$ cat src/rtl/scr1_dmem_tcm_router.sv
// Data-memory router: steers core data requests to the TCM or the external port by address,
// tracks one outstanding transfer and returns the response from the port that owns it.

typedef enum logic {
  SCR1_MEM_CMD_RD = 1'b0,
  SCR1_MEM_CMD_WR = 1'b1
} type_scr1_mem_cmd_e;

typedef enum logic [1:0] {
  SCR1_MEM_WIDTH_BYTE  = 2'b00,
  SCR1_MEM_WIDTH_HWORD = 2'b01,
  SCR1_MEM_WIDTH_WORD  = 2'b10
} type_scr1_mem_width_e;

typedef enum logic [1:0] {
  SCR1_MEM_RESP_NOTRDY = 2'b00,
  SCR1_MEM_RESP_RDY_OK = 2'b01,
  SCR1_MEM_RESP_RDY_ER = 2'b10
} type_scr1_mem_resp_e;

module scr1_dmem_tcm_router #(
  parameter logic [31:0] SCR1_TCM_ADDR_MASK    = 32'hFFFF0000,
  parameter logic [31:0] SCR1_TCM_ADDR_PATTERN = 32'h00480000
) (
  input  logic                 clk,
  input  logic                 rst_n,
  // core side
  output logic                 dmem_req_ack,
  input  logic                 dmem_req,
  input  type_scr1_mem_cmd_e   dmem_cmd,
  input  type_scr1_mem_width_e dmem_width,
  input  logic [31:0]          dmem_addr,
  input  logic [31:0]          dmem_wdata,
  output logic [31:0]          dmem_rdata,
  output type_scr1_mem_resp_e  dmem_resp,
  // TCM port
  input  logic                 tcm_req_ack,
  output logic                 tcm_req,
  output type_scr1_mem_cmd_e   tcm_cmd,
  output type_scr1_mem_width_e tcm_width,
  output logic [31:0]          tcm_addr,
  output logic [31:0]          tcm_wdata,
  input  logic [31:0]          tcm_rdata,
  input  type_scr1_mem_resp_e  tcm_resp,
  // external port
  input  logic                 ext_req_ack,
  output logic                 ext_req,
  output type_scr1_mem_cmd_e   ext_cmd,
  output type_scr1_mem_width_e ext_width,
  output logic [31:0]          ext_addr,
  output logic [31:0]          ext_wdata,
  input  logic [31:0]          ext_rdata,
  input  type_scr1_mem_resp_e  ext_resp
);

  typedef enum logic {
    FSM_IDLE = 1'b0,
    FSM_WAIT = 1'b1
  } type_fsm_e;

  typedef enum logic {
    PORT_EXT = 1'b0,
    PORT_TCM = 1'b1
  } type_port_e;

  type_fsm_e           state;
  type_fsm_e           state_next;
  type_port_e          port_sel_r;
  type_port_e          port_sel_next;
  type_port_e          sel_new;
  type_scr1_mem_resp_e sel_resp;
  logic [31:0]         sel_rdata;
  logic                issue_en;
  logic                req_accept;

  assign sel_new = ((dmem_addr & SCR1_TCM_ADDR_MASK) == SCR1_TCM_ADDR_PATTERN) ? PORT_TCM : PORT_EXT;

  assign tcm_cmd   = dmem_cmd;
  assign tcm_width = dmem_width;
  assign tcm_addr  = dmem_addr;
  assign tcm_wdata = dmem_wdata;
  assign ext_cmd   = dmem_cmd;
  assign ext_width = dmem_width;
  assign ext_addr  = dmem_addr;
  assign ext_wdata = dmem_wdata;

  // Only the port owning the outstanding transfer is listened to.
  assign sel_resp  = (port_sel_r == PORT_TCM) ? tcm_resp  : ext_resp;
  assign sel_rdata = (port_sel_r == PORT_TCM) ? tcm_rdata : ext_rdata;

  // A new request may issue when idle or in the cycle the outstanding one completes.
  assign issue_en = (state == FSM_IDLE) ||
                    ((state == FSM_WAIT) && (sel_resp != SCR1_MEM_RESP_NOTRDY));

  assign tcm_req      = dmem_req & issue_en & (sel_new == PORT_TCM);
  assign ext_req      = dmem_req & issue_en & (sel_new == PORT_EXT);
  assign dmem_req_ack = issue_en & ((sel_new == PORT_TCM) ? tcm_req_ack : ext_req_ack);
  assign req_accept   = dmem_req & dmem_req_ack;

  assign dmem_resp  = (state == FSM_WAIT) ? sel_resp  : SCR1_MEM_RESP_NOTRDY;
  assign dmem_rdata = (state == FSM_WAIT) ? sel_rdata : 32'h0;

  always_comb begin
    state_next    = state;
    port_sel_next = port_sel_r;
    case (state)
      FSM_IDLE: begin
        if (req_accept) begin
          state_next    = FSM_WAIT;
          port_sel_next = sel_new;
        end
      end
      FSM_WAIT: begin
        if (sel_resp != SCR1_MEM_RESP_NOTRDY) begin
          if (req_accept) begin
            state_next    = FSM_WAIT;
            port_sel_next = sel_new;
          end else begin
            state_next    = FSM_IDLE;
          end
        end
      end
      default: begin
        state_next = FSM_IDLE;
      end
    endcase
  end

  always_ff @(posedge clk or negedge rst_n) begin
    if (!rst_n) begin
      state      <= FSM_IDLE;
      port_sel_r <= PORT_EXT;
    end else begin
      state      <= state_next;
      port_sel_r <= port_sel_next;
    end
  end

endmodule

$ cat config.mk
export PLATFORM = asap7
export DESIGN_NAME = scr1_dmem_tcm_router
export DESIGN_NICKNAME = d
export VERILOG_FILES = /design/src/rtl/scr1_dmem_tcm_router.sv
export SDC_FILE = /design/constraint.sdc
export NUM_CORES = 1
export LEC_CHECK = 0
export BUFFER_PORTS_ARGS = -buffer_cell BUFx2_ASAP7_75t_R
export CAP_MARGIN = 30
export CELL_PAD_IN_SITES_DETAIL_PLACEMENT = 1
export CELL_PAD_IN_SITES_GLOBAL_PLACEMENT = 2
export CORE_ASPECT_RATIO = 1.1
export CORE_MARGIN = 1
export CORE_UTILIZATION = 12
export CORNER = BC
export CTS_CLUSTER_SIZE = 8
export DETAILED_ROUTE_END_ITERATION = 10
export GPL_TIMING_DRIVEN = 0
export PLACE_DENSITY_LB_ADDON = 0.08
export SLEW_MARGIN = 20
export SYNTH_ARGS = -nofsm -noshare
export SYNTH_HDL_FRONTEND = slang
export SYNTH_SLANG_ARGS = --single-unit
$ cat constraint.sdc
# times in ps, capacitances in fF
create_clock -name clk -period 250 [get_ports clk]
set_clock_uncertainty 20 [all_clocks]
set_input_delay 62.5 -clock clk [delete_from_list [all_inputs] [get_ports clk]]
set_output_delay 62.5 -clock clk [all_outputs]
set_load 10 [all_outputs]
# ---- Yosys cells after proc, flatten, opt, wreduce, memory -nomap -nowiden
# Cells that the tools add are included.
dict set report totals {
  ff_bits 2
  in_bits 140
  word_cells 26
  out_inout_bits 171
}
dict set report op_classes {
  n_reduce_logical 3
  bitwise_logic 7
  n_mux 12
  n_eq_ne 2
}
# cell n
set op_table {}
lappend op_table {{$mux W32} 2}
lappend op_table {{$eq A16 B7 Y1 const B} 1}
lappend op_table {{$mux W1} 6}
lappend op_table {{$and A1 B1 Y1} 5}
lappend op_table {{$mux W2} 2}
lappend op_table {{$pmux W1 S2} 2}
lappend op_table {{$ne A2 B1 Y1 const B} 1}
lappend op_table {{$not A1 Y1} 2}
lappend op_table {{$reduce_bool A2 Y1} 1}
lappend op_table {{$logic_and A1 B1 Y1} 1}
lappend op_table {{$logic_or A1 B1 Y1} 1}

# ---- Logic depth before layout (Yosys ltp)
# Gate-level depths: netlist (run 1).
dict set report logic_depth {
  ltp_word 9
  ltp_mapped 5
  depth_no_buf 4
}

# ---- Least setup slack after synthesis (run 1)
# OpenSTA, ideal clock, no wires.
dict set report synth_timing {
  kind {input port to output port}
  start {input port dmem_addr[28]}
  end {output port ext_req}
  t_arrival_ps 176.0
  slack_ps -8.5
  path_stages 4
  required_time_ps 167.5
  n_path_buf 0
  cell_sequence {OR4x1 OR2x2 OR3x1 AND3x1}
}
dict set report synth_between {
  elab_chain_len 4
}
# item line_no
set synth_rtl {}
lappend synth_rtl {{start: declaration} 32} ;# input logic [31:0] dmem_addr,
lappend synth_rtl {{$eq A16 B7 Y1} 76} ;# assign sel_new = ((dmem_addr & SCR1_TCM_ADDR_MASK) == SCR1_TCM_ADDR_PATTERN) ? PORT_TCM : PORT_EXT;
lappend synth_rtl {{$mux W1} 76}
lappend synth_rtl {{$not A1 Y1} 96} ;# assign ext_req = dmem_req & issue_en & (sel_new == PORT_EXT);
lappend synth_rtl {{$and A1 B1 Y1} 96}
lappend synth_rtl {{end: declaration} 47} ;# output logic ext_req,
# Every way passes these cells.

# ---- Worst setup path after layout (run 1)
dict set report layout_timing {
  start {input port dmem_addr[24]}
  end {output port ext_req}
}
# Same word-level chain as after synthesis.

==> run metrics, run 1 <==
TNS Setup=-373 ps; drt first pass iters=4; total core area=about 190 um^2; H-tree levels=1; fin util=0.265; die area=between 200 and 300 um^2; power share of the sequential group=0.019; Arrival @ worst endpoint=184 ps; f_max=approximately 3800 MHz; Switching Share=0.568; HP Class=input pin to async pin; WP data required=between 150 and 200 ps; routability-driven placement congestion ratio=approximately 0.55; Starting DRT DRC Count=18; worst r2r path cells=6; global route total overflow=0; kind of critical path=input pin to output port; Yosys reg bits=2; DRT M2 WL=between 300 and 400 um; largest net degree at the start of global routing=11; I/O Buffers=around 260; Pint=about 200 uW; max_slew headroom=0.885; vias in the first global route=3534; max_cap viols=0; Tot GR Track Use=0.0541; clock-pin slew on the worst setup and hold paths=approximately 6.6 ps; n_diodes=0; total power=roughly 460 uW; period utilization=1.07; Slowest Stage Delay on Critical Path=~29 ps; placed inst area=roughly 46 um^2; Leakage=between 30 and 40 nW; end of the worst register-to-register path=port_sel_r$_DFFE_PN0P_; CTS tree=done; run status=finished, violations left; first-pass GRT wire length=~1.8 mm; Clock Power Share=0.076; Final ANT Viol Nets=0; Mapped Area=23.5 um^2; clock buffer count from CTS=3; routed vias=approximately 3200; Synth cell types=20; crit path max-delay cell type=OR3x2; RSZ-0062 raised after global routing=yes; share of layout cells above drive strength 1=0.887; die height=roughly 17 um; Cell Pwr Density=~8900 nW/um^2; Critical R2R Launch=port_sel_r$_DFFE_PN0P_; vias per cell=between 4 and 5; final instance area=between 50 and 60 um^2; clk buf depth=2; Clock Sinks=2; Final Worst Setup Slack=-16.3 ps; Cell Rows=54; Worst path top cell family by delay=simple AND/OR/NAND/NOR gates; Post-Synthesis Cells=approximately 290; critical path peak fanout=3; Cell Chain, Critical Path=BUFx6f, OR4x1, OR2x2, OR3x2, AND3x2, BUFx6f; fin crit period=between 200 and 300 ps; ys flop type=DFFASRHQNx1; drt total wl=1.22 mm; part of the power in combinational logic=0.905; Syn Area/Cell=approximately 0.08 um^2; Peak VDD IR=~0.0011 V; drt wl/cell=approximately 1.8 um; Area Growth Syn to Fin=119%; M4 wire len=236 um; Post-synth ARST share=1.00; Worst Path Buf+Inv=2; crit start category=input pin; DP HPWL=1.12 mm; # IOs=a little over 300; register area share after synthesis=0.0323; failing checks=negative setup slack; P_sw=between 200 and 300 uW; synth warn=1; Worst-Margin Slew=36.8 ps; Crit path top cell by count=BUFx6f; dpl ws=-37.1 ps; reg2reg setup slack=approximately 72 ps; Horiz. Die Dim=around 15 um; endpoints failing setup=36; Clock Latency Late Sink=between 30 and 40 ps; Initial Utilization=0.121; Final Max Tran Viols=0; DRC=0; Final Hold Fails=0; # nets final=~700; Layout fillers=between 1000 and 1500; clock root buffer=BUFx4; M3 WL=between 400 and 500 um; CP endpoint kind=output port
## how the worst max path moves through the flow
stage,from,end,slack [ps],cells past startpoint
final,dmem_addr[24],ext_req,-16,6
after global routing,port_sel_r$_DFFE_PN0P_,ext_req,-20,6
after CTS,dmem_addr[29],ext_req,-18,6
after detailed placement,dmem_addr[28],ext_req,-37,6
after global placement,dmem_addr[28],ext_req,-38,6
after floorplan,dmem_addr[28],ext_req,-3,4
## per-stage QoR
| stage | hold slack, ps | instances |
|---|---|---|
| floorplan | 25.6 | 287 |
| global placement | 35.9 | 654 |
| detailed placement | 36.0 | 654 |
| CTS | 2.08 | 662 |
| global route | 1.67 | 665 |
| finish | 2.26 | 665 |
## routing by layer
layer	global-route usage	part of all wire	vias to the layer above
M1	-	-	1309
M2	0.0960	0.31	1390
M3	0.0943	0.38	336
M4	0.0433	0.19	164
M5	0.0365	0.12	0
M6	0	0	0
M7	0	0	-
## state kept, by name, indices dropped and copies added (netlist names)
name        cells
port_sel_r      1
state           1
## cell families (layout without fill, tap and decap cells)
kind of cell    count (synthesis)  in the layout  share of synthesized area
buf+inv                       155            425                      0.468
flops                           2              2                     0.0323
simple gates                   87             87                      0.330
other cells                     1              2                    0.00186
compound gates                 41             41                      0.168
## final cells by class
type                            count  area, um^2  area share
Timing Repair Buffer              267        22.7       0.443
Multi-Input combinational cell    128        12.4       0.241
Buffer                            144        11.4       0.221
Tap cell                          108        3.15      0.0614
Sequential cell                     2       0.758      0.0148
Inverter                           11       0.554      0.0108
Clock buffer                        3       0.306     0.00597
Tie cell                            2      0.0875     0.00170
## cells in the final DEF (no fill, tap or decap), types with 2 or more instances in the layout
cell type and n:
AND4x1 3, BUFx4f 8, OR3x1 2, BUFx6f 43, TIEHIx1 2, DFFASRHQNx1 2, BUFx2 351, INVx1 9
BUFx12f 3, OR4x1 4, OR2x2 2, AND2x4 9, AND2x2 60, BUFx3 6, BUFx4 3, NOR2x2 2
AO21x1 35
## what timing repair did
action / in CTS / in global routing
cloned: 2 / 0
resized for setup: 141 / 31
pin swaps: 11 / 12
setup endpoints to repair: 37 / 37
hold buffers: 0 / 0
setup buffers: 3 / 3
## power groups by stage
stage	Sequential, mW	Combinational, mW	Clock [mW]
2_1_floorplan	0.00857	0.286	0
5_1_grt	0.00862	0.424	0.0371
3_3_place_gp	0.00858	0.389	0
6_report	0.00859	0.413	0.0349
3_5_place_dp	0.00859	0.390	0
4_1_cts	0.00859	0.410	0.0351
## cells in the mapped netlist, types with 2 or more instances
cell type    instances  area, um^2
AND2x2              69        6.04
AND4x1               3       0.306
AO21x1              36        3.15
BUFx2              144        10.5
DFFASRHQNx1          2       0.758
INVx1               10       0.437
NOR2x1               3       0.262
OR2x2                2       0.175
OR3x1                3       0.262
OR4x1                4       0.408
No activity file was read; power rests on OpenSTA's default activity.
==> run 2, diff against run 1 <==
==> constraint.sdc (replaced) <==
# times in ps, capacitances in fF
create_clock -name clk -period 250 [get_ports clk]
set_clock_uncertainty 20 [all_clocks]
set_input_delay 50 -clock clk [delete_from_list [all_inputs] [get_ports clk]]
set_output_delay 50 -clock clk [all_outputs]
set_load 10 [all_outputs]
==> run 2 against run 1 <==
  * The flow still finishes with violations (negative setup slack)
  * Worst setup slack improved by 11 ps
  * First-iteration DRC count up 78%
  * Final area shrank 1.6%
  * Routed wire length fell by 1.2%
  * Cell count unchanged
  * Via count is 0.38% higher
  * Critical endpoint is now dmem_rdata[22]
  * Register-to-register slack hardly changed
  * Clock-buffer cell count stayed put
  * Sequential power barely moved
  * Total power is 0.79% lower
  * Utilization shrank 0.41 points
  * Clock power about the same
==> run metrics, run 2 (synthesis gave the netlist of run 1 again) <==
drt total wl=1.20 mm; Worst-Margin Slew=around 37 ps; Starting DRT DRC Count=32; run status=finished, violations left; total core area=between 150 and 200 um^2; Cell Rows=54; biggest regs=port_sel_r (1), state (1); routability-driven placement congestion ratio=approximately 0.54; CTS tree=done; crit path max-delay cell type=DFFASRHQNx1; H-tree levels=1; clock buffer count from CTS=3; RSZ-0062 raised after global routing=yes; dpl ws=-6.92 ps; # nets final=around 700; drt wl/cell=1.80 um; Area Growth Syn to Fin=115%; n_diodes=0; Peak VDD IR=0.00107 V; M4 wire len=about 230 um; worst r2r path cells=6; period utilization=1.02; Slowest Stage Delay on Critical Path=around 47 ps; first-pass GRT wire length=roughly 1.7 mm; Leakage=approximately 36 nW; DRC=0; Cell Chain, Critical Path=BUFx6f, BUFx12f, AND2x2, AO21x1, AND2x2, BUFx6f; DRT M2 WL=351 um; WP data required=180 ps; I/O Buffers=around 260; reg2reg setup slack=around 73 ps; f_max=slightly below 4000 MHz; Worst setup startpoint=port_sel_r$_DFFE_PN0P_; max_cap viols=0; vias in the first global route=roughly 3500; end of the worst register-to-register path=port_sel_r$_DFFE_PN0P_; drt first pass iters=3; DP HPWL=~1.1 mm; routed vias=approximately 3200; largest net degree at the start of global routing=11; Final ANT Viol Nets=0; endpoints failing setup=30; clock root buffer=BUFx4; Cell Pwr Density=8970 nW/um^2; CP endpoint kind=output port; Clock Latency Late Sink=between 30 and 40 ps; Horiz. Die Dim=15.3 um; Setup crit end=dmem_rdata[22]; Initial Utilization=0.121; die height=~17 um; share of layout cells above drive strength 1=0.878; Final Hold Fails=0; commonest cells after routing, fill and taps aside=360 x BUFx2, 61 x AND2x2, 41 x BUFx6f; fin crit period=between 200 and 300 ps; global route total overflow=0; Clock Sinks=2; Final Max Tran Viols=0; clock-pin slew on the worst setup and hold paths=approximately 6.6 ps; max_slew headroom=0.885; kind of critical path=register to output port; Tot GR Track Use=0.0517; crit start category=register; critical path peak fanout=10; TNS Setup=-87.9 ps; commonest non-fill, non-tap cell in the layout=BUFx2; Arrival @ worst endpoint=around 190 ps; Critical R2R Launch=port_sel_r$_DFFE_PN0P_; failing checks=negative setup slack; # IOs=just over 300; die area=around 260 um^2; Final Worst Setup Slack=-5.02 ps; HP Class=input pin to async pin; vias per cell=a little under 5; clk buf depth=2; M3 WL=between 400 and 500 um
[run 2: worst min-delay path by stage]
stage / slack, ps / cells after the start / to / startpoint
global placement: 23 / 1 / port_sel_r$_DFFE_PN0P_ / rst_n
finish: 1 / 2 / port_sel_r$_DFFE_PN0P_ / rst_n
CTS: 1 / 2 / port_sel_r$_DFFE_PN0P_ / rst_n
global route: 2 / 2 / port_sel_r$_DFFE_PN0P_ / rst_n
detailed placement: 23 / 1 / port_sel_r$_DFFE_PN0P_ / rst_n
floorplan: 13 / 0 / port_sel_r$_DFFE_PN0P_ / rst_n
[run 2: cell type report]
class	count	area [um^2]
Sequential cell	2	0.758
Tap cell	108	3.15
Clock buffer	3	0.306
Tie cell	2	0.0875
Inverter	11	0.569
Fill cell	1204	143
Timing Repair Buffer	266	22.2
Multi-Input combinational cell	128	12.1
Buffer	144	11.2
Timing Repair inverter	1	0.0875
[run 2: stage by stage]
stage	util	instances	instance area [um^2]	hold slack [ps]	power, mW
CTS	0.253	661	49.1	1.37	0.452
detailed placement	0.235	654	45.5	23.5	0.398
finish	0.261	665	50.5	1.30	0.453
global placement	0.235	654	45.5	23.5	0.397
global route	0.261	665	50.5	2.20	0.464
floorplan	-	287	23.5	13.1	0.294
[run 2: worst max-delay path, delay by kind of cell, from the launching register on]
family / cells / cell delay [ps]
and+or+nand+nor: 2 / 29
AOI/OAI and AO/OA: 1 / 15
DFF: 1 / 47
buffers and inverters: 3 / 55
[run 2: report_power, final]
| group | internal (mW) | switching (mW) | total, mW |
|---|---|---|---|
| Sequential | 0.00825 | 0.000339 | 0.00859 |
| Combinational | 0.158 | 0.252 | 0.409 |
| Clock | 0.0283 | 0.00661 | 0.0349 |
[run 2: metal layers]
| metal | global-route usage | share of wire | vias up |
|---|---|---|---|
| M4 | 0.0422 | 0.19 | 184 |
| M6 | 0 | 0 | 0 |
| M1 | - | - | 1309 |
| M3 | 0.0845 | 0.35 | 354 |
| M5 | 0.0508 | 0.16 | 0 |
| M7 | 0 | 0 | - |
| M2 | 0.0838 | 0.29 | 1364 |
[run 2: repair_timing]
item,in CTS,in global routing
gates resized for setup,121,26
setup endpoints to repair,37,37
setup buffers,2,3
hold buffers,1,0
endpoints found under the hold margin,2,0
pin swaps,1,8
cloned,1,2
==> run 3, diff against run 2 <==
PLACE_DENSITY = 0.83   (was default)
PLACE_DENSITY_LB_ADDON = default   (was 0.08)
SETUP_SLACK_MARGIN = 2.0   (was default)
==> run 3 against run 2 <==
  * The run now ends clean
  * Cell count decreased by 0.75%
  * Non-clock buffer count decreased by 4
  * Global-route usage about the same
  * First-iteration DRC count increased by 13%
  * Largest power group unchanged
==> run metrics, run 3 (synthesis gave the netlist of run 1 again) <==
share of layout cells above drive strength 1=0.877; die area=between 200 and 300 um^2; Leakage=33.5 nW; TNS Setup=0 ps; I/O Buffers=between 200 and 300; dpl ws=-7.34 ps; Worst-Margin Slew=approximately 52 ps; part of the power in combinational logic=0.904; CP endpoint kind=output port; DP HPWL=1.09 mm; biggest regs=port_sel_r (1), state (1); # IOs=approximately 310; # nets final=roughly 700; global route total overflow=0; final instance area=slightly below 50 um^2; Starting DRT DRC Count=36; vias in the first global route=3300; Peak VDD IR=between 0.001 and 0.0015 V; routability-driven placement congestion ratio=roughly 0.56; Switching Share=0.576; clk buf depth=2; Cell Rows=54; power share of the sequential group=0.019; Initial Utilization=0.121; Horiz. Die Dim=about 15 um; Clock Sinks=2; total core area=194 um^2; Arrival @ worst endpoint=~180 ps; DRT M2 WL=379 um; commonest non-fill, non-tap cell in the layout=BUFx2; Final Worst Setup Slack=around 0.83 ps; kind of critical path=register to output port; Cell Pwr Density=between 9000 and 10000 nW/um^2; clock-pin slew on the worst setup and hold paths=around 6.5 ps; f_max=approximately 4000 MHz; RSZ-0062 raised after global routing=yes; Clock Power Share=0.078; Final Hold Fails=0; crit start category=register; routed vias=3198; clock buffer count from CTS=3; Clock Latency Late Sink=around 32 ps; run status=complete, no violations; Layout fillers=1199; largest net degree at the start of global routing=11; Area Growth Syn to Fin=109%; drt total wl=around 1.2 mm; clock root buffer=BUFx4; first-pass GRT wire length=around 1.7 mm; critical path peak fanout=10; H-tree levels=1; drt wl/cell=1.80 um; max_slew headroom=0.837; fin crit period=249 ps; vias per cell=approximately 4.8; max_cap viols=0; CTS tree=done; M4 wire len=273 um; die height=16.7 um; period utilization=0.997; DRC=0; placed inst area=roughly 46 um^2; n_diodes=0; M3 WL=389 um; endpoints failing setup=0; P_sw=about 260 uW; Final ANT Viol Nets=0; HP Class=input pin to async pin; commonest cells after routing, fill and taps aside=363 x BUFx2, 69 x AND2x2, 39 x BUFx6f; WP data required=~180 ps; Tot GR Track Use=0.0522; Pint=between 150 and 200 uW; drt first pass iters=3; Final Max Tran Viols=0
==> run 3: final cells by class <==
type                    count  area, um^2  share of cell area
well taps                 108        3.15              0.0642
flip-flops and latches      2       0.758              0.0154
multi-input cells         128        11.7               0.238
plain buffers             144        11.0               0.224
tie cells                   2      0.0875             0.00178
repair buffers            262        21.5               0.439
clock buffers               3       0.306             0.00624
inverters                  11       0.525              0.0107
==> run 3: worst max-delay path, cell delays in order (launching register included) <==
cell and delay [ps]:
DFFASRHQNx1 44, BUFx6f 20, BUFx6f 16, AND2x2 16, AO21x1 16, AND2x2 15
BUFx6f 16
==> run 3: path summary, 6_finish.rpt <==
check	startpoint	end	slack [ps]	cells past startpoint
setup reg to reg	port_sel_r$_DFFE_PN0P_	port_sel_r$_DFFE_PN0P_	92	5
min in group clk	tcm_req_ack	port_sel_r$_DFFE_PN0P_	14	3
setup / recovery	port_sel_r$_DFFE_PN0P_	dmem_rdata[11]	0.8	6
hold reg to reg	state$_DFF_PN0_	port_sel_r$_DFFE_PN0P_	46	3
hold / removal	rst_n	state$_DFF_PN0_	2	2
max in group asynchronous	rst_n	port_sel_r$_DFFE_PN0P_	198	2
==> run 3: stage by stage <==
| step | hold slack, ps | total power, mW | std cells | util |
|---|---|---|---|---|
| finish | 1.64 | 0.449 | 660 | 0.253 |
| global route | 2.43 | 0.460 | 660 | 0.253 |
| CTS | 2.00 | 0.451 | 660 | 0.252 |
| detailed placement | 23.7 | 0.398 | 654 | 0.235 |
| global placement | 23.7 | 0.397 | 654 | 0.235 |
| floorplan | 13.1 | 0.294 | 287 | - |
==> run 3: routing by layer <==
metal	GRT usage	part of all wire	vias to the layer above
M1	-	-	1299
M2	0.0981	0.32	1391
M3	0.0811	0.33	356
M4	0.0494	0.23	150
M5	0.0351	0.12	2
M6	0	0	0
M7	0	0	-
==> run 3: power by group through the flow <==
stage | Combinational, mW | Clock [mW] | Sequential, mW
floorplan | 0.286 | 0 | 0.00857
global placement | 0.388 | 0 | 0.00858
detailed placement | 0.389 | 0 | 0.00859
CTS | 0.407 | 0.0354 | 0.00849
global route | 0.416 | 0.0359 | 0.00852
finish | 0.405 | 0.0348 | 0.00849
==> run 3: repair_timing <==
| item | CTS | global route |
|---|---|---|
| endpoints found under the setup margin | 34 | 34 |
| hold endpoints to repair | 2 | 0 |
| gates cloned | 0 | 0 |
| resized for setup | 117 | 6 |
| hold buffers | 1 | 0 |
| setup buffers | 2 | 0 |
| pin swaps | 2 | 0 |
